$ cat config.mk
export PLATFORM = ihp-sg13g2
export DESIGN_NAME = axi4_lite_dmem_master_flat
export DESIGN_NICKNAME = d
export VERILOG_FILES = /design/src/rtl/axi4_lite_dmem_master_pkg.sv /design/src/rtl/axi4_lite_dmem_master_if.sv /design/src/rtl/axi4_lite_dmem_master_lane_align.sv /design/src/rtl/axi4_lite_dmem_master.sv /design/src/flat_wrapper.sv
export SDC_FILE = /design/constraint.sdc
export NUM_CORES = 1
export LEC_CHECK = 0
export BUFFER_PORTS_ARGS = -buffer_cell sg13g2_buf_4
export CAP_MARGIN = 25
export CORE_UTILIZATION = 54
export CTS_CLUSTER_SIZE = 8
export DETAILED_ROUTE_END_ITERATION = 7
export GPL_ROUTABILITY_DRIVEN = 0
export PLACE_DENSITY = 0.94
export RECOVER_POWER = 25
export SYNTH_ARGS = -nofsm -noshare
export SYNTH_HDL_FRONTEND = slang
export SYNTH_SLANG_ARGS = --single-unit
$ cat constraint.sdc
create_clock -name ACLK -period 1.83 [get_ports ACLK]
set_clock_uncertainty 0.1 [all_clocks]
set_input_delay 0.183 -clock ACLK [delete_from_list [all_inputs] [get_ports ACLK]]
set_output_delay 0.183 -clock ACLK [all_outputs]
set_load 0.005 [all_outputs]
$ cat src/rtl/axi4_lite_dmem_master_pkg.sv
// Shared encodings for the data-memory AXI4-Lite initiator: access sizes,
// AXI response codes and FSM states.
package axi4_lite_dmem_master_pkg;

  localparam logic [1:0] SIZE_B = 2'd0;
  localparam logic [1:0] SIZE_H = 2'd1;
  localparam logic [1:0] SIZE_W = 2'd2;

  localparam logic [1:0] RESP_OKAY   = 2'b00;
  localparam logic [1:0] RESP_SLVERR = 2'b10;

  typedef enum logic [2:0] {
    ST_IDLE = 3'd0,
    ST_AR   = 3'd1,
    ST_R    = 3'd2,
    ST_AWW  = 3'd3,
    ST_B    = 3'd4,
    ST_RESP = 3'd5
  } state_t;

  function automatic logic resp_is_err(input logic [1:0] resp);
    return resp != RESP_OKAY;
  endfunction

endpackage

$ cat src/rtl/axi4_lite_dmem_master_if.sv
// AXI4-Lite channel bundle between the data-memory initiator and its responder.
// Widths follow the instance parameters; master drives VALIDs, slave drives READYs.
interface axi4_lite_dmem_master_if #(
  parameter int DATA_W = 32,
  parameter int ADDR_W = 32
);

  logic                  AW_VALID;
  logic                  AW_READY;
  logic [ADDR_W-1:0]     AW_ADDR;
  logic                  W_VALID;
  logic                  W_READY;
  logic [DATA_W-1:0]     W_DATA;
  logic [DATA_W/8-1:0]   W_STRB;
  logic                  B_VALID;
  logic                  B_READY;
  logic [1:0]            B_RESP;
  logic                  AR_VALID;
  logic                  AR_READY;
  logic [ADDR_W-1:0]     AR_ADDR;
  logic                  R_VALID;
  logic                  R_READY;
  logic [DATA_W-1:0]     R_DATA;
  logic [1:0]            R_RESP;

  modport master (
    output AW_VALID, AW_ADDR, W_VALID, W_DATA, W_STRB, B_READY, AR_VALID, AR_ADDR, R_READY,
    input  AW_READY, W_READY, B_VALID, B_RESP, AR_READY, R_VALID, R_DATA, R_RESP
  );

  modport slave (
    input  AW_VALID, AW_ADDR, W_VALID, W_DATA, W_STRB, B_READY, AR_VALID, AR_ADDR, R_READY,
    output AW_READY, W_READY, B_VALID, B_RESP, AR_READY, R_VALID, R_DATA, R_RESP
  );

endinterface

$ cat src/rtl/axi4_lite_dmem_master_lane_align.sv
// Byte-lane steering for data-memory accesses: store shift/strobes, misalignment
// detect, and load lane select with sign/zero extension. Purely combinational.
module dmem_lane_align
  import axi4_lite_dmem_master_pkg::*;
#(
  parameter int DATA_W = 32,
  parameter int OFF_W  = $clog2(DATA_W/8)
) (
  input  logic [OFF_W-1:0]    i_off,
  input  logic [1:0]          i_size,
  input  logic                i_unsigned,
  input  logic [DATA_W-1:0]   i_wdata,
  input  logic [DATA_W-1:0]   i_rdata,
  output logic                o_misaligned,
  output logic [DATA_W-1:0]   o_wdata,
  output logic [DATA_W/8-1:0] o_strb,
  output logic [DATA_W-1:0]   o_rdata
);

  localparam int STRB_W = DATA_W/8;

  logic [OFF_W+2:0]  w_shift;
  logic [DATA_W-1:0] w_lane;

  assign w_shift = {i_off, 3'b000};
  assign w_lane  = i_rdata >> w_shift;
  assign o_wdata = i_wdata << w_shift;

  always_comb begin
    o_misaligned = 1'b0;
    o_strb       = '0;
    o_rdata      = w_lane;
    case (i_size)
      SIZE_B: begin
        o_strb  = STRB_W'(1) << i_off;
        o_rdata = i_unsigned ? DATA_W'(w_lane[7:0]) : {{(DATA_W-8){w_lane[7]}}, w_lane[7:0]};
      end
      SIZE_H: begin
        o_misaligned = i_off[0];
        o_strb       = STRB_W'(3) << i_off;
        o_rdata      = i_unsigned ? DATA_W'(w_lane[15:0]) : {{(DATA_W-16){w_lane[15]}}, w_lane[15:0]};
      end
      SIZE_W: begin
        o_misaligned = (i_off[1:0] != 2'b00);
        o_strb       = STRB_W'(4'hF) << i_off;
      end
      default: o_misaligned = 1'b1;
    endcase
  end

endmodule

$ cat src/rtl/axi4_lite_dmem_master.sv
// AXI4-Lite initiator for CPU loads/stores: one transaction in flight, 3-cycle zero-wait
// latency (1 for misaligned), STALL held until the single RSP_VALID pulse; READY stalls tolerated.
module axi4_lite_dmem_master
  import axi4_lite_dmem_master_pkg::*;
#(
  parameter int DATA_W = 32,
  parameter int ADDR_W = 32
) (
  input  logic                ACLK,
  input  logic                ARESETn,
  input  logic                REQ_VALID,
  input  logic                REQ_WE,
  input  logic [ADDR_W-1:0]   REQ_ADDR,
  input  logic [DATA_W-1:0]   REQ_WDATA,
  input  logic [1:0]          REQ_SIZE,
  input  logic                REQ_UNSIGNED,
  output logic                STALL,
  output logic                RSP_VALID,
  output logic [DATA_W-1:0]   RSP_RDATA,
  output logic                RSP_ERR,
  axi4_lite_dmem_master_if.master bus
);

  localparam int OFF_W = $clog2(DATA_W/8);

  state_t              r_state;
  state_t              w_next;
  logic [ADDR_W-1:0]   r_addr;
  logic [DATA_W-1:0]   r_wdata;
  logic [DATA_W-1:0]   r_rdata;
  logic [1:0]          r_size;
  logic                r_unsigned;
  logic                r_aw_done;
  logic                r_w_done;
  logic                r_err;

  logic                w_idle;
  logic [OFF_W-1:0]    w_off;
  logic [1:0]          w_size;
  logic                w_unsigned;
  logic [DATA_W-1:0]   w_wdata_in;
  logic [DATA_W-1:0]   w_wdata_lane;
  logic [DATA_W-1:0]   w_rdata_ext;
  logic [DATA_W/8-1:0] w_strb;
  logic                w_misaligned;

  // In IDLE the live request feeds the aligner so misalignment is known before capture.
  assign w_idle     = (r_state == ST_IDLE);
  assign w_off      = w_idle ? REQ_ADDR[OFF_W-1:0] : r_addr[OFF_W-1:0];
  assign w_size     = w_idle ? REQ_SIZE            : r_size;
  assign w_unsigned = w_idle ? REQ_UNSIGNED        : r_unsigned;
  assign w_wdata_in = w_idle ? REQ_WDATA           : r_wdata;

  dmem_lane_align #(.DATA_W(DATA_W), .OFF_W(OFF_W)) u_align (
    .i_off        (w_off),
    .i_size       (w_size),
    .i_unsigned   (w_unsigned),
    .i_wdata      (w_wdata_in),
    .i_rdata      (bus.R_DATA),
    .o_misaligned (w_misaligned),
    .o_wdata      (w_wdata_lane),
    .o_strb       (w_strb),
    .o_rdata      (w_rdata_ext)
  );

  always_ff @(posedge ACLK) begin
    if (!ARESETn) r_state <= ST_IDLE;
    else          r_state <= w_next;
  end

  always_comb begin
    w_next       = r_state;
    bus.AW_VALID = 1'b0;
    bus.AW_ADDR  = '0;
    bus.W_VALID  = 1'b0;
    bus.W_DATA   = '0;
    bus.W_STRB   = '0;
    bus.B_READY  = 1'b0;
    bus.AR_VALID = 1'b0;
    bus.AR_ADDR  = '0;
    bus.R_READY  = 1'b0;
    STALL        = (r_state != ST_RESP) && (!w_idle || REQ_VALID);
    RSP_VALID    = 1'b0;
    RSP_RDATA    = '0;
    RSP_ERR      = 1'b0;
    case (r_state)
      ST_IDLE: if (REQ_VALID) w_next = w_misaligned ? ST_RESP : (REQ_WE ? ST_AWW : ST_AR);
      ST_AR: begin
        bus.AR_VALID = 1'b1;
        bus.AR_ADDR  = {r_addr[ADDR_W-1:OFF_W], OFF_W'(0)};
        if (bus.AR_READY) w_next = ST_R;
      end
      ST_R: begin
        bus.R_READY = 1'b1;
        if (bus.R_VALID) w_next = ST_RESP;
      end
      ST_AWW: begin
        bus.AW_VALID = !r_aw_done;
        bus.AW_ADDR  = r_aw_done ? '0 : {r_addr[ADDR_W-1:OFF_W], OFF_W'(0)};
        bus.W_VALID  = !r_w_done;
        bus.W_DATA   = r_w_done ? '0 : w_wdata_lane;
        bus.W_STRB   = r_w_done ? '0 : w_strb;
        if ((r_aw_done || bus.AW_READY) && (r_w_done || bus.W_READY)) w_next = ST_B;
      end
      ST_B: begin
        bus.B_READY = 1'b1;
        if (bus.B_VALID) w_next = ST_RESP;
      end
      ST_RESP: begin
        RSP_VALID = 1'b1;
        RSP_RDATA = r_rdata;
        RSP_ERR   = r_err;
        w_next    = ST_IDLE;
      end
      default: w_next = ST_IDLE;
    endcase
  end

  always_ff @(posedge ACLK) begin
    if (!ARESETn) begin
      r_addr     <= '0;
      r_wdata    <= '0;
      r_rdata    <= '0;
      r_size     <= '0;
      r_unsigned <= 1'b0;
      r_aw_done  <= 1'b0;
      r_w_done   <= 1'b0;
      r_err      <= 1'b0;
    end else begin
      case (r_state)
        ST_IDLE: if (REQ_VALID) begin
          r_addr     <= REQ_ADDR;
          r_wdata    <= REQ_WDATA;
          r_size     <= REQ_SIZE;
          r_unsigned <= REQ_UNSIGNED;
          r_err      <= w_misaligned;
          r_rdata    <= '0;
          r_aw_done  <= 1'b0;
          r_w_done   <= 1'b0;
        end
        ST_AWW: begin
          if (bus.AW_READY) r_aw_done <= 1'b1;
          if (bus.W_READY)  r_w_done  <= 1'b1;
        end
        ST_R: if (bus.R_VALID) begin
          r_err   <= resp_is_err(bus.R_RESP);
          r_rdata <= resp_is_err(bus.R_RESP) ? '0 : w_rdata_ext;
        end
        ST_B: if (bus.B_VALID) r_err <= resp_is_err(bus.B_RESP);
        default: ;
      endcase
    end
  end

endmodule

$ cat src/flat_wrapper.sv
// flat-port wrapper written by rule: the top's interface ports become plain ports
module axi4_lite_dmem_master_flat import axi4_lite_dmem_master_pkg::*;
#(
  parameter int DATA_W = 32,
  parameter int ADDR_W = 32
)
  (ACLK, ARESETn, REQ_VALID, REQ_WE, REQ_ADDR, REQ_WDATA, REQ_SIZE, REQ_UNSIGNED, STALL, RSP_VALID, RSP_RDATA, RSP_ERR, bus_AW_VALID, bus_AW_ADDR, bus_W_VALID, bus_W_DATA, bus_W_STRB, bus_B_READY, bus_AR_VALID, bus_AR_ADDR, bus_R_READY, bus_AW_READY, bus_W_READY, bus_B_VALID, bus_B_RESP, bus_AR_READY, bus_R_VALID, bus_R_DATA, bus_R_RESP);
  axi4_lite_dmem_master_if #(.DATA_W(DATA_W), .ADDR_W(ADDR_W)) bus_i ();
  input  logic ACLK;
  input  logic ARESETn;
  input  logic REQ_VALID;
  input  logic REQ_WE;
  input  logic [ADDR_W-1:0] REQ_ADDR;
  input  logic [DATA_W-1:0] REQ_WDATA;
  input  logic [1:0] REQ_SIZE;
  input  logic REQ_UNSIGNED;
  output logic STALL;
  output logic RSP_VALID;
  output logic [DATA_W-1:0] RSP_RDATA;
  output logic RSP_ERR;
  output wire logic [$bits(bus_i.AW_VALID)-1:0] bus_AW_VALID;
  output wire logic [$bits(bus_i.AW_ADDR)-1:0] bus_AW_ADDR;
  output wire logic [$bits(bus_i.W_VALID)-1:0] bus_W_VALID;
  output wire logic [$bits(bus_i.W_DATA)-1:0] bus_W_DATA;
  output wire logic [$bits(bus_i.W_STRB)-1:0] bus_W_STRB;
  output wire logic [$bits(bus_i.B_READY)-1:0] bus_B_READY;
  output wire logic [$bits(bus_i.AR_VALID)-1:0] bus_AR_VALID;
  output wire logic [$bits(bus_i.AR_ADDR)-1:0] bus_AR_ADDR;
  output wire logic [$bits(bus_i.R_READY)-1:0] bus_R_READY;
  input wire logic [$bits(bus_i.AW_READY)-1:0] bus_AW_READY;
  input wire logic [$bits(bus_i.W_READY)-1:0] bus_W_READY;
  input wire logic [$bits(bus_i.B_VALID)-1:0] bus_B_VALID;
  input wire logic [$bits(bus_i.B_RESP)-1:0] bus_B_RESP;
  input wire logic [$bits(bus_i.AR_READY)-1:0] bus_AR_READY;
  input wire logic [$bits(bus_i.R_VALID)-1:0] bus_R_VALID;
  input wire logic [$bits(bus_i.R_DATA)-1:0] bus_R_DATA;
  input wire logic [$bits(bus_i.R_RESP)-1:0] bus_R_RESP;
  assign bus_AW_VALID = bus_i.AW_VALID;
  assign bus_AW_ADDR = bus_i.AW_ADDR;
  assign bus_W_VALID = bus_i.W_VALID;
  assign bus_W_DATA = bus_i.W_DATA;
  assign bus_W_STRB = bus_i.W_STRB;
  assign bus_B_READY = bus_i.B_READY;
  assign bus_AR_VALID = bus_i.AR_VALID;
  assign bus_AR_ADDR = bus_i.AR_ADDR;
  assign bus_R_READY = bus_i.R_READY;
  assign bus_i.AW_READY = bus_AW_READY;
  assign bus_i.W_READY = bus_W_READY;
  assign bus_i.B_VALID = bus_B_VALID;
  assign bus_i.B_RESP = bus_B_RESP;
  assign bus_i.AR_READY = bus_AR_READY;
  assign bus_i.R_VALID = bus_R_VALID;
  assign bus_i.R_DATA = bus_R_DATA;
  assign bus_i.R_RESP = bus_R_RESP;
  axi4_lite_dmem_master #(.DATA_W(DATA_W), .ADDR_W(ADDR_W)) u_core (.ACLK(ACLK), .ARESETn(ARESETn), .REQ_VALID(REQ_VALID), .REQ_WE(REQ_WE), .REQ_ADDR(REQ_ADDR), .REQ_WDATA(REQ_WDATA), .REQ_SIZE(REQ_SIZE), .REQ_UNSIGNED(REQ_UNSIGNED), .STALL(STALL), .RSP_VALID(RSP_VALID), .RSP_RDATA(RSP_RDATA), .RSP_ERR(RSP_ERR), .bus(bus_i));
endmodule
# --- Yosys cells after proc, flatten, opt, wreduce, memory -nomap -nowiden ---
# Cells that the tools add are included.
op_classes:
  eq_ne: 15
  shifts: 5
  n_mux: 45
  reduce_logical: 22
op_table:
  columns: ["cell", "count"]
  rows:
  - ["32-bit 2-to-1 mux", 12]
  - ["32-bit one-hot mux with 2 select lines", 2]
  - ["32-bit by 5-bit << shifter with 32-bit output", 1]
  - ["32-bit by 5-bit right shift with 32-bit output", 1]
  - ["3-bit 2-to-1 mux", 6]
  - ["3-bit one-hot mux with 5 select lines", 1]
  - ["1-bit 2-to-1 mux", 14]
  - ["2-bit != test, second input constant", 6]
  - ["4-bit one-hot mux with 3 select lines", 1]
  - ["2-bit nonzero test", 5]
  - ["3-bit AND reduction", 3]
  - ["4-bit 2-to-1 mux", 2]
  - ["3-bit by 2-bit equality test with 1-bit output, second input constant", 2]
  - ["3-bit equality test, second input constant", 2]
  - ["2-bit 2-to-1 mux", 3]
  - ["1-bit one-hot mux with 3 select lines", 2]
  - ["5-bit AND reduction", 1]
  - ["1-bit one-hot mux with 2 select lines", 2]
  - ["4-bit AND reduction", 1]
  - ["1-bit by 2-bit << shifter with 4-bit output, first input constant", 1]
  - ["2-bit by 2-bit << shifter with 4-bit output, first input constant", 1]
  - ["4-bit by 2-bit << shifter with 4-bit output, first input constant", 1]
  - ["3-bit by 1-bit equality test with 1-bit output, second input constant", 1]
  - ["1-bit logical NOT", 3]
  - ["10 further kinds", 13]
word_totals:
  reg_bits: 105
  input_bits: 112
  output_inout_bits: 140
  wordCells: 96

# --- Depth between registers and ports, before layout ---
# Gate-level depths: netlist (run 1).
depth:
  ltp_word: 8
  mapped_depth: 11
  depth_no_buf: 6

# --- Cells and area by module ---
# A second synthesis (run 1) with hierarchy kept.
hier_totals:
  cells_unflattened: 934
  area_unflattened_um2: 13462.7
by_module_without_submodules:
  columns: ["mod", "n_inst", "cells_per_inst", "area_per_inst_um2", "seq_area_each_um2"]
  rows:
  - ["axi4_lite_dmem_master", 1, 694, 10937.1, 5143.8]
  - ["dmem_lane_align", 1, 240, 2525.6, 0.0]

# --- Worst setup path before layout (run 1) ---
# Ideal clock, no wire load.
synth_timing:
  kind: "reg-to-reg"
  startpoint: "register u_core.r_state[2]"
  endpoint: "register u_core.r_rdata[20]"
  setup_ns: 0.123
  arrival_time_ns: 1.245
  slack_ns: 0.362
  stages_incl_launch_ff: 12
  n_path_buf: 5
  synth_period_minus_slack_ns: 1.468
  path_cell_list: "dfrbpq_1 > buf_8 > nor3_2 > buf_8 > mux2_2 > mux4_1 > o21ai_1 > buf_8 > nor2b_2 > buf_8 > buf_16 > a21oi_2"
synth_between:
  elab_chain_cells: 8
  word_cells_on_any_way: 18
  cone_classes: "eq/ne (4); shift (1); mux (9); reduce/logical (4)"
synth_rtl:
  columns: ["item", "line", "source"]
  rows:
  - ["start: declaration", "axi4_lite_dmem_master.sv:26", "state_t r_state;"]
  - ["start signal: assignment", "axi4_lite_dmem_master.sv:68", "else r_state <= w_next;"]
  - ["3-bit logical NOT", "axi4_lite_dmem_master.sv:48, axi4_lite_dmem_master.sv:130", null]
  - ["2-bit 2-to-1 mux", "axi4_lite_dmem_master.sv:49", "assign w_off = w_idle ? REQ_ADDR[OFF_W-1:0] : r_addr[OFF_W-1:0];"]
  - ["32-bit by 5-bit right shift with 32-bit output", "axi4_lite_dmem_master_lane_align.sv:26", "assign w_lane = i_rdata >> w_shift;"]
  - ["32-bit 2-to-1 mux, on equally long branches", "axi4_lite_dmem_master_lane_align.sv:41, axi4_lite_dmem_master_lane_align.sv:36", null]
  - ["32-bit one-hot mux with 2 select lines", "axi4_lite_dmem_master_lane_align.sv:33", "case (i_size)"]
  - ["32-bit 2-to-1 mux", "axi4_lite_dmem_master.sv:147", "r_rdata <= resp_is_err(bus.R_RESP) ? '0 : w_rdata_ext;"]
  - ["32-bit 2-to-1 mux", "axi4_lite_dmem_master.sv:145", "ST_R: if (bus.R_VALID) begin"]
  - ["32-bit one-hot mux with 2 select lines", "axi4_lite_dmem_master.sv:130", "case (r_state)"]
  - ["end signal: assignment", "axi4_lite_dmem_master.sv:147", null]
  - ["end: declaration", "axi4_lite_dmem_master.sv:30", "logic [DATA_W-1:0] r_rdata;"]
# Several ways; a longest one is shown, not always the timed one. The select of a mux whose other input is x is not followed.
# A chain may end at the register's enable or synchronous reset.

# --- Worst setup path in the final report (run 1) ---
layout_timing:
  startpoint: "register u_core.r_addr[0]"
  endpoint: "output port bus_W_DATA[12]"
layout_between:
  elab_chain_cells: 4
layout_rtl:
  columns: ["item", "line", "source"]
  rows:
  - ["start: declaration", "axi4_lite_dmem_master.sv:28", "logic [ADDR_W-1:0] r_addr;"]
  - ["start signal: assignment", "axi4_lite_dmem_master.sv:121", "r_addr <= '0;"]
  - ["start signal: assignment", "axi4_lite_dmem_master.sv:132", "r_addr <= REQ_ADDR;"]
  - ["2-bit 2-to-1 mux", "axi4_lite_dmem_master.sv:49", null]
  - ["32-bit by 5-bit << shifter with 32-bit output", "axi4_lite_dmem_master_lane_align.sv:27", "assign o_wdata = i_wdata << w_shift;"]
  - ["32-bit 2-to-1 mux", "axi4_lite_dmem_master.sv:101", "bus.W_DATA = r_w_done ? '0 : w_wdata_lane;"]
  - ["32-bit 2-to-1 mux", "axi4_lite_dmem_master.sv:86", "case (r_state)"]
  - ["end: declaration", "flat_wrapper.sv:24", "output wire logic [$bits(bus_i.W_DATA)-1:0] bus_W_DATA;"]
# No other way between the ends.

==> results of run 1 <==
==> state kept, by name (all words and copies together), names as in the netlist <==
register and cells:
u_core.r_wdata 32, u_core.r_unsigned 1, u_core.r_w_done 1, u_core.r_size 2
u_core.r_addr 32, u_core.r_aw_done 1, u_core.r_rdata 32, u_core.r_state 3
u_core.r_err 1
==> kinds of logic (layout without fill, tap and decap cells) <==
logic type | after synthesis | in the layout | synth area share [%]
and+or+nand+nor | 420 | 420 | 27.4
muxes | 34 | 34 | 6.14
AOI/OAI and AO/OA | 245 | 245 | 18.5
other | 2 | 109 | 0.112
DFF | 105 | 105 | 39.5
buffers and inverters | 130 | 528 | 8.40
==> metrics by stage <==
stage / TNS (ns) / total power, mW / utilization (%)
6_report: -0.146 / 10.1 / 84.6
5_1_grt: -1.76 / 10.5 / 84.6
4_1_cts: -0.0582 / 9.48 / 83.3
3_5_place_dp: 0 / 7.26 / 74.5
3_3_place_gp: 0 / 7.13 / 74.5
2_1_floorplan: 0 / 6.30 / -
==> where the power goes <==
| part | total, mW | switching (mW) | internal, mW |
|---|---|---|---|
| Sequential | 3.85 | 0.237 | 3.61 |
| Combinational | 4.21 | 2.47 | 1.74 |
| Clock | 2.06 | 0.740 | 1.32 |
| Total | 10.1 | 3.45 | 6.68 |
==> worst min-delay path, delay by kind of cell <==
family,cells,cell delay (ns)
AND/OR/NAND/NOR,1,0.05
buffers and inverters,1,0.08
AO/OA/AOI/OAI,1,0.06
==> area by class of cell <==
cell class | count | area share (%)
clock buffer | 17 | 3.79
tie | 109 | 4.00
timing repair buffer | 475 | 30.8
clock inverter | 7 | 0.193
multi-input combinational | 699 | 34.4
sequential | 105 | 26.0
inverter | 29 | 0.807
==> worst min path at each step <==
stage / startpoint / endpoint / slack (ns)
2_1_floorplan: u_core.r_wdata[30]$_SDFFE_PN0P_ / u_core.r_wdata[30]$_SDFFE_PN0P_ / 0.18
3_3_place_gp: u_core.r_wdata[30]$_SDFFE_PN0P_ / u_core.r_wdata[30]$_SDFFE_PN0P_ / 0.19
3_5_place_dp: u_core.r_wdata[30]$_SDFFE_PN0P_ / u_core.r_wdata[30]$_SDFFE_PN0P_ / 0.19
4_1_cts: REQ_ADDR[1] / u_core.r_addr[1]$_SDFFE_PN0P_ / 0.01
5_1_grt: REQ_ADDR[1] / u_core.r_addr[1]$_SDFFE_PN0P_ / 0.01
6_report: REQ_ADDR[1] / u_core.r_addr[1]$_SDFFE_PN0P_ / 0.02
==> layout by cell type, fill, tap and decap left out, types with 2 or more instances in the layout <==
cell	n
buf_8	7
mux2_1	21
nand2b_1	27
mux2_2	4
tiehi	105
buf_16	16
dfrbpq_2	4
nor4_1	5
buf_2	26
a21oi_2	13
dlygate4sd3_1	73
inv_1	35
nor2b_2	3
buf_1	117
buf_4	253
nor3_1	6
nor3_2	2
mux4_1	9
nand3b_1	2
or2_1	3
and3_1	2
a22oi_1	31
nor2b_1	4
dfrbpq_1	101
nand2_1	123
nand2_2	2
nor2_1	44
o21ai_1	40
a21oi_1	148
a221oi_1	12
tielo	4
nand3_1	71
and2_1	121
==> what timing repair did <==
item,CTS,global route
pin swaps,4,10
hold buffers,73,0
gates resized for setup,13,45
hold endpoints to repair,71,0
setup buffers,6,22
setup endpoints to repair,71,87
==> routing by layer <==
layer / part of all wire (%) / routed length, um
Metal5: 0.41 / 190
Metal3: 37 / 17400
Metal2: 48 / 22600
Metal4: 14 / 6780
==> results.yml, run 1 <==
critical_path:
  end_kind: "output pin"
  slowest_delay_ns: 0.23
  ff2ff_path_depth: 9
  crit_family: "buffers and inverters"
  cp-startpoint: "u_core.r_addr[0]$_SDFFE_PN0P_"
  critical_path_buf_inv_count: 4
  r2r_start: "u_core.r_state[0]$_SDFFE_PN0P_"
  crit_required_ns: 1.55
  cp-start-kind: "flop"
  crit_path_top_delay_cell: "dfrbpq_2"
  timing.rr.end: "u_core.r_addr[4]$_SDFFE_PN0P_"
  ff2ff_setup_slack_ns: 0.01
  path_cells: "inv_1 -> buf_1 -> a21oi_1 -> o21ai_1 -> buf_1 -> and2_1 -> buf_4"
  path_class: "flop to output pin"
  path_max_fanout: 8
  cp.depth: 7
  critPathCapture: "bus_W_DATA[12]"
  cp.arrival_ns: 1.59
  path_common_cell: "buf_1"
placement:
  dp_hpwl_um: 29700
  dpl_worst_slack_ns: 0.0783
  dp_cells: 1317
  placed_area_um2: 17400
  port_buffers: 247
yosys:
  synth_area_leaders: "dfrbpq_1 (40%), a21oi_1 (11%), and2_1 (8.5%), nand2_1 (6.9%), nand3_1 (5.0%)"
  ys_seq_area_share_pct: 39.5
  syn_inst: 936
  synth_top_area_cell: "dfrbpq_1"
  netlist.area_leader.share_pct: 39.5
  ys.flop_type: "dfrbpq_1"
  ys_ff_latch: 105
  ys.warnings.count: 1
  syn_area_per_cell_um2: 13.9
  yosys-top-cells-count: "a21oi_1 (151), nand2_1 (124), and2_1 (122)"
  synth_area_um2: 13000
  yosysUniqueCellTypes: 35
  yosysMostFrequentCell: "a21oi_1"
cells_and_area:
  multi_input_area_um2: 6800
  fin_cells: 1441
  areaGrowthSynthToFinish_pct: 52.0
  finish.instance_area_um2: 19800
  layout.area.seq_um2: 5150
  nets: 1548
  drive_above_1_share_pct: 23.1
  fillCellCount: 731
  n_antenna_cell: 0
die:
  num_rows: 40
  core_area_um2: 23400
  io_pins: 252
  well_tap_count: 0
  dieArea_um2: 36200
  dieWidth_um: 190
  dieHeight_um: 190
  initial_core_util_pct: 55.7
status:
  violations: "max-fanout violations, negative setup slack"
  status: "complete, but fails checks"
global_routing:
  overflow: 0
  use_metal3_pct: 20.8
  grtUsageTotal_pct: 15.9
  busiest_layer: "Metal2"
  use_metal4_pct: 2.11
  grt_pass1_vias: 8568
  grt_pass1_wl_um: 65100
  antenna_found_initial: 0
  metal2_usage_pct: 43.4
  grt_start_max_net_pins: 17
power_and_ir_drop:
  ir_worst_vdd_v: 0.0111
  power_density_nw_per_um2: 512
  cellLeakagePower_nw: 440
hold_path:
  min_path_cells: 3
  holdCritPathClass: "input port to flop"
timing:
  holdWs_ns: 0.0211
  rsz0062_at_grt: "yes"
  finalCriticalPeriod_ns: 1.87
  worst-slew-pin-transition_ns: 0.403
  finalWorstSetupSlack_ns: -0.0398
  max_freq_mhz: 535
  drv_fanout: 1
  post-route-period-util_pct: 102
  relSlewSlack_pct: 83.9
  final-hold-violation-count: 0
  maxSlewViolCount: 0
  finalSetupViolCount: 7
flow_run:
  cap_violations: 0
routing:
  wl_per_cell_um: 32.5
  num_vias: 9469
  routed_wirelength_um: 46900
  drt_pass1_iterations: 5
  drc: 0
  drtIter0Drc: 1330
  ant_nets: 0
  viasPerCell: 6.57
clock_network:
  numCtsBuffers: 17
  cts.sinks: 105
  cts.path.max_buffers: 2
  cts_tree: "built"
  cts.htree.levels: 4
  clock_latency_ns: 0.30
  path_clk_slew_ns: 0.03
  root_buffer: "buf_8"
No activity file was read; power rests on OpenSTA's default activity.
==> inputs of run 2 (changes only) <==
--- a/config.mk
+++ b/config.mk
@@ -5,13 +5,14 @@
 export SDC_FILE = /design/constraint.sdc
 export NUM_CORES = 1
 export LEC_CHECK = 0
-export BUFFER_PORTS_ARGS = -buffer_cell sg13g2_buf_4
 export CAP_MARGIN = 25
-export CORE_UTILIZATION = 54
+export CELL_PAD_IN_SITES_DETAIL_PLACEMENT = 1
+export CELL_PAD_IN_SITES_GLOBAL_PLACEMENT = 1
+export CORE_UTILIZATION = 48
 export CTS_CLUSTER_SIZE = 8
 export DETAILED_ROUTE_END_ITERATION = 7
-export GPL_ROUTABILITY_DRIVEN = 0
-export PLACE_DENSITY = 0.94
+export DONT_BUFFER_PORTS = 1
+export PLACE_DENSITY = 0.93
 export RECOVER_POWER = 25
 export SYNTH_ARGS = -nofsm -noshare
 export SYNTH_HDL_FRONTEND = slang
==> run 2 against run 1 <==
Against the previous run:
- the run ends with negative hold slack, max-fanout violations unresolved
- combinational power fell by 9.0%
- via count fell by 15%
- sequential share of layout area rose by 5.1 points
- sequential power barely moved
- critical endpoint is now bus_W_DATA[29]
- largest cell class unchanged
- largest power group unchanged
==> results.yml, run 2 (synthesis gave the netlist of run 1 again) <==
critical_path:
  end_kind: "output pin"
  r2r_start: "u_core.r_state[0]$_SDFFE_PN0P_"
  crit_path_top_delay_cell: "dfrbpq_2"
  path_class: "flop to output pin"
  crit_family: "buffers and inverters"
  critical_path_buf_inv_count: 3
  slowest_delay_ns: 0.23
  cp.arrival_ns: 1.48
  path_max_fanout: 8
  ff2ff_path_depth: 9
  cp-start-kind: "flop"
  path_cells: "buf_2 -> buf_4 -> buf_2 -> and2_1 -> a21oi_1 -> o21ai_1 -> a21oi_1 -> nor2_1"
  crit_required_ns: 1.55
  cp.depth: 8
  cp-startpoint: "u_core.r_addr[0]$_SDFFE_PN0P_"
  critPathCapture: "bus_W_DATA[29]"
  timing.rr.end: "u_core.r_wdata[24]$_SDFFE_PN0P_"
  ff2ff_setup_slack_ns: 0.12
placement:
  dp_hpwl_um: 28900
  port_buffers: 0
  dp_cells: 1049
  place.gp.congestion: 0.556
hold_path:
  holdCritStartpoint: "REQ_VALID"
  holdCritPathClass: "input port to flop"
global_routing:
  grt_pass1_vias: 7971
  grt_pass1_wl_um: 63700
  grt_start_max_net_pins: 41
  grtUsageTotal_pct: 14.3
  antenna_found_initial: 0
  overflow: 0
die:
  initial_core_util_pct: 48.8
  dieHeight_um: 200
  dieWidth_um: 200
  io_pins: 252
  num_rows: 43
  core_area_um2: 26700
  well_tap_count: 0
  dieArea_um2: 39900
timing:
  drv_fanout: 1
  relSlewSlack_pct: 81.8
  holdWs_ns: -0.0476
  worst-slew-pin-transition_ns: 0.457
  finalSetupViolCount: 0
  finalCriticalPeriod_ns: 1.76
  post-route-period-util_pct: 96.3
  final-hold-violation-count: 3
  max_freq_mhz: 568
  maxSlewViolCount: 0
routing:
  ant_nets: 0
  drt_pass1_iterations: 5
  num_vias: 8066
  viasPerCell: 6.72
  drc: 0
  wl_metal3_um: 17500
  wl_metal4_um: 3100
  routed_wirelength_um: 44100
  drtIter0Drc: 626
  wl_per_cell_um: 36.7
  routed.top_layer: "Metal5"
  drt-metal2-wl_um: 23400
clock_network:
  cts_tree: "built"
  numCtsBuffers: 17
  root_buffer: "buf_8"
  clock_latency_ns: 0.30
  cts.path.max_buffers: 2
  path_clk_slew_ns: 0.03
  cts.htree.levels: 4
  cts.sinks: 105
power_and_ir_drop:
  power_switching_mw: 3.21
  combPwrFrac_pct: 39.5
  ir_worst_vdd_v: 0.0118
  clock_power_share_pct: 21.1
  power_density_nw_per_um2: 586
  p_int_mw: 6.49
  p_total_mw: 9.70
  cellLeakagePower_nw: 606
  p_sw_share_pct: 33.1
  pwr-share-seq_pct: 39.4
status:
  status: "complete, but fails checks"
  violations: "negative hold slack, max-fanout violations"
cells_and_area:
  finish.utilization_pct: 62.0
  n_antenna_cell: 0
  nets: 1308
  drive_above_1_share_pct: 7.16
  largest_registers: "u_core.r_addr: 32 flops, u_core.r_rdata: 32 flops, u_core.r_wdata: 32 flops"
  fin_cells: 1201
  final_common_cell: "a21oi_1"
  areaGrowthSynthToFinish_pct: 27.2
  mostFrequentLayoutCells: "a21oi_1 (150), nand2_1 (124), and2_1 (122)"
flow_run:
  cap_violations: 0
run 2: changes by cell type in the layout (fill, tap and decap cells not counted), sizes merged:
cell	previous run	this run
buf	419	141
dlygate4sd3	73	111
run 2: layout make-up:
type | count | area [um2]
Clock buffer | 17 | 749
Clock inverter | 7 | 38.1
Fill cell | 1823 | 10100
Inverter | 29 | 160
Multi-Input combinational cell | 699 | 6800
Sequential cell | 105 | 5150
Tie cell | 109 | 791
Timing Repair Buffer | 235 | 2870
run 2: per-stage QoR:
stage               hold slack [ns]  cell area [um2]  setup WS [ns]  TNS, ns
global placement              0.186            13700          0.194        0
detailed placement            0.191            13700          0.115        0
global route                 0.0212            16600        -0.0148  -0.0273
CTS                         0.00381            16300        0.00561        0
floorplan                     0.176            13800          0.362        0
finish                      -0.0476            16600         0.0684        0
run 2: worst min-delay path by stage:
stage                                 endpoint  cells after the start  slack, ns
2_1_floorplan  u_core.r_wdata[30]$_SDFFE_PN0P_                      2       0.18
3_3_place_gp   u_core.r_rdata[17]$_SDFFE_PN0P_                      2       0.19
3_5_place_dp   u_core.r_rdata[19]$_SDFFE_PN0P_                      2       0.19
4_1_cts        u_core.r_rdata[14]$_SDFFE_PN0P_                      4      0.004
5_1_grt        u_core.r_rdata[17]$_SDFFE_PN0P_                      4       0.02
6_report        u_core.r_addr[31]$_SDFFE_PN0P_                      2      -0.05
run 2: per-layer routing:
metal	up-vias	track usage, %
Metal2	3958	38.1
Metal3	423	19.8
Metal5	-	0
Metal4	6	1.34
Metal1	3679	-
run 2: repair_timing:
action                                 in CTS  in global routing
pin swaps                                   4                  5
setup endpoints to repair                  64                 99
endpoints found under the hold margin      92                  1
gates cloned                                0                  0
hold buffers                              110                  2
gates resized for setup                    10                 39
setup buffers                               5                  4
run 2: power groups by stage:
stage / clock network, mW / registers (mW) / logic [mW]
after floorplan: 0 / 3.74 / 2.56
after global placement: 0 / 3.81 / 2.95
after detailed placement: 0 / 3.83 / 3.07
after CTS: 2.06 / 3.80 / 3.46
after global routing: 2.14 / 3.85 / 4.14
final: 2.05 / 3.82 / 3.83
==> inputs of run 3 (changes only) <==
--- a/config.mk
+++ b/config.mk
@@ -5,14 +5,15 @@
 export SDC_FILE = /design/constraint.sdc
 export NUM_CORES = 1
 export LEC_CHECK = 0
+export ABC_AREA = 1
 export CAP_MARGIN = 25
 export CELL_PAD_IN_SITES_DETAIL_PLACEMENT = 1
 export CELL_PAD_IN_SITES_GLOBAL_PLACEMENT = 1
-export CORE_UTILIZATION = 48
+export CORE_UTILIZATION = 47
 export CTS_CLUSTER_SIZE = 8
 export DETAILED_ROUTE_END_ITERATION = 7
 export DONT_BUFFER_PORTS = 1
-export PLACE_DENSITY = 0.93
+export PLACE_DENSITY = 0.94
 export RECOVER_POWER = 25
 export SYNTH_ARGS = -nofsm -noshare
 export SYNTH_HDL_FRONTEND = slang
==> run 3 against run 2 <==
Against the previous run:
- die area shrank 2.1%
- final cell count grew 9.9%
- register-to-register slack got worse by 0.20 ns
- first-iteration DRC count grew 32%
- the flow finishes with violations (max-fanout violations, negative setup slack)
- fmax fell by 13%
- largest cell class unchanged
- highest routed layer unchanged
==> results.yml, run 3 <==
cells_and_area:
  finish.instance_area_um2: 17000
  final_common_cell: "nand2_1"
  mostFrequentLayoutCells: "nand2_1 (172), o21ai_1 (140), a21oi_1 (122)"
  fin_cells: 1320
  drive_above_1_share_pct: 12.2
  nets: 1427
  n_antenna_cell: 0
  areaGrowthSynthToFinish_pct: 36.7
  finish.utilization_pct: 66.1
  largest_registers: "u_core.r_addr: 32 flops, u_core.r_rdata: 32 flops, u_core.r_wdata: 32 flops"
critical_path:
  path_max_fanout: 8
  cp.arrival_ns: 1.75
  path_cells: "nor2_2 -> nand2_2 -> buf_8 -> o21ai_1 -> buf_2 -> nand2_2 -> buf_4 -> inv_4 -> nand3_1 -> o21ai_1"
  crit_required_ns: 1.55
  ff2ff_setup_slack_ns: -0.08
  ff2ff_path_depth: 11
  cp-start-kind: "flop"
  r2r_start: "u_core.r_state[1]$_SDFFE_PN0P_"
  crit_family: "simple AND/OR/NAND/NOR gates"
  end_kind: "output pin"
  timing.rr.end: "u_core.r_addr[14]$_SDFFE_PN0P_"
  cp-startpoint: "u_core.r_state[1]$_SDFFE_PN0P_"
  crit_path_top_delay_cell: "dfrbpq_2"
  slowest_delay_ns: 0.19
  path_class: "flop to output pin"
  critical_path_buf_inv_count: 4
global_routing:
  overflow: 0
  grt_pass1_wl_um: 65400
  grt_start_max_net_pins: 59
  grtUsageTotal_pct: 15.0
  grt_pass1_vias: 8181
  antenna_found_initial: 0
die:
  initial_core_util_pct: 48.3
  io_pins: 252
  dieArea_um2: 39000
  core_area_um2: 25700
  well_tap_count: 0
  dieHeight_um: 197
  dieWidth_um: 197
  num_rows: 42
routing:
  wl_per_cell_um: 37.9
  drt_pass1_iterations: 5
  routed.top_layer: "Metal5"
  wl_metal3_um: 20100
  routed_wirelength_um: 50000
  wl_metal4_um: 5600
  drtIter0Drc: 826
  num_vias: 8929
  viasPerCell: 6.76
  drc: 0
  drt-metal2-wl_um: 24100
  ant_nets: 0
hold_path:
  min_path_cells: 4
  min_to: "u_core.r_rdata[31]$_SDFFE_PN0P_"
  holdCritPathClass: "input port to flop"
  holdCritStartpoint: "bus_R_DATA[31]"
clock_network:
  cts.htree.levels: 4
  clock_latency_ns: 0.31
  cts_tree: "built"
  cts.path.max_buffers: 2
  root_buffer: "buf_8"
  path_clk_slew_ns: 0.03
  numCtsBuffers: 17
  cts.sinks: 105
placement:
  port_buffers: 0
  dpl_worst_slack_ns: 0.0217
  dp_cells: 1124
  placed_area_um2: 13200
  dp_hpwl_um: 28500
  place.gp.congestion: 0.588
timing:
  relSlewSlack_pct: 84.9
  drv_fanout: 1
  setup_tns_ns: -4.09
  rsz0062_at_grt: "yes"
  final-hold-violation-count: 0
  max_freq_mhz: 493
  finalCriticalPeriod_ns: 2.03
  finalWorstSetupSlack_ns: -0.199
  maxSlewViolCount: 0
  worst-slew-pin-transition_ns: 0.379
  holdWs_ns: 0.0251
  finalSetupViolCount: 47
  post-route-period-util_pct: 111
status:
  violations: "max-fanout violations, negative setup slack"
  status: "complete, but fails checks"
yosys:
  ys_seq_area_share_pct: 41.4
  synth_area_um2: 12400
  yosys-top-cells-count: "nand2_1 (182), o21ai_1 (140), a21oi_1 (132)"
  ys_ff_latch: 105
  netlist.area_leader.share_pct: 41.4
  ys.flop_type: "dfrbpq_1"
  synth_area_leaders: "dfrbpq_1 (41%), nand2_1 (11%), o21ai_1 (10%), a21oi_1 (9.6%), nor2_1 (6.0%)"
  ys.warnings.count: 1
  synth_top_area_cell: "dfrbpq_1"
  yosysUniqueCellTypes: 25
  syn_inst: 984
  syn_area_per_cell_um2: 12.6
  yosysMostFrequentCell: "nand2_1"
power_and_ir_drop:
  power_density_nw_per_um2: 702
  ir_worst_vdd_v: 0.0136
  cellLeakagePower_nw: 501
  p_total_mw: 11.9
flow_run:
  cap_violations: 0
run 3: cell count changes after synthesis, moves of 24 or more:
| cell | delta |
|---|---|
| nor2_1 | +57 |
| mux2_1 | -24 |
| and2_1 | -122 |
| o21ai_1 | +100 |
| inv_1 | +65 |
| a22oi_1 | -30 |
| nand2_1 | +58 |
| nor2b_1 | +35 |
run 3: worst max path at each step:
| stage | cells after the start | to |
|---|---|---|
| floorplan | 12 | u_core.r_rdata[29]$_SDFFE_PN0P_ |
| detailed placement | 11 | u_core.r_rdata[10]$_SDFFE_PN0P_ |
| finish | 10 | bus_W_DATA[19] |
| global placement | 10 | u_core.r_rdata[5]$_SDFFE_PN0P_ |
| CTS | 10 | bus_W_DATA[27] |
| global route | 10 | bus_W_DATA[19] |
run 3: where the power goes:
part / internal, mW / switching [mW]
Combinational: 2.24 / 3.74
Sequential: 3.74 / 0.132
Clock: 1.32 / 0.732
Total: 7.31 / 4.60
run 3: final cells by class:
cell class | instances | area (um2)
repair buffers | 286 | 3610
tie cells | 109 | 791
fillers | 1804 | 8720
clock inverters | 7 | 38.1
clock buffers | 17 | 749
flip-flops and latches | 105 | 5150
multi-input cells | 701 | 6080
inverters | 95 | 541
run 3: per-layer routing:
layer,vias to the layer above,GRT usage [%]
Metal1,3809,-
Metal2,4383,38.6
Metal3,716,22.1
Metal4,21,1.30
Metal5,-,0
run 3: logic make-up (layout without fill, tap and decap cells):
family | Yosys count | in the layout | synth area share (%)
AND/OR/NAND/NOR | 426 | 426 | 27.4
flip-flops | 105 | 105 | 41.4
buffers and inverters | 176 | 405 | 10.8
AO/OA/AOI/OAI | 275 | 275 | 20.2
other | 2 | 109 | 0.117
run 3: repair_timing:
item,CTS,global route
hold buffers,108,1
pin swaps,10,41
gates resized for setup,48,105
setup endpoints to repair,59,156
setup buffers,16,51
endpoints found under the hold margin,74,2
run 3: tightest hold or removal path, delay by kind of cell:
| family | cells | cell delay (ns) |
|---|---|---|
| AOI/OAI and AO/OA | 1 | 0.05 |
| and+or+nand+nor | 3 | 0.16 |
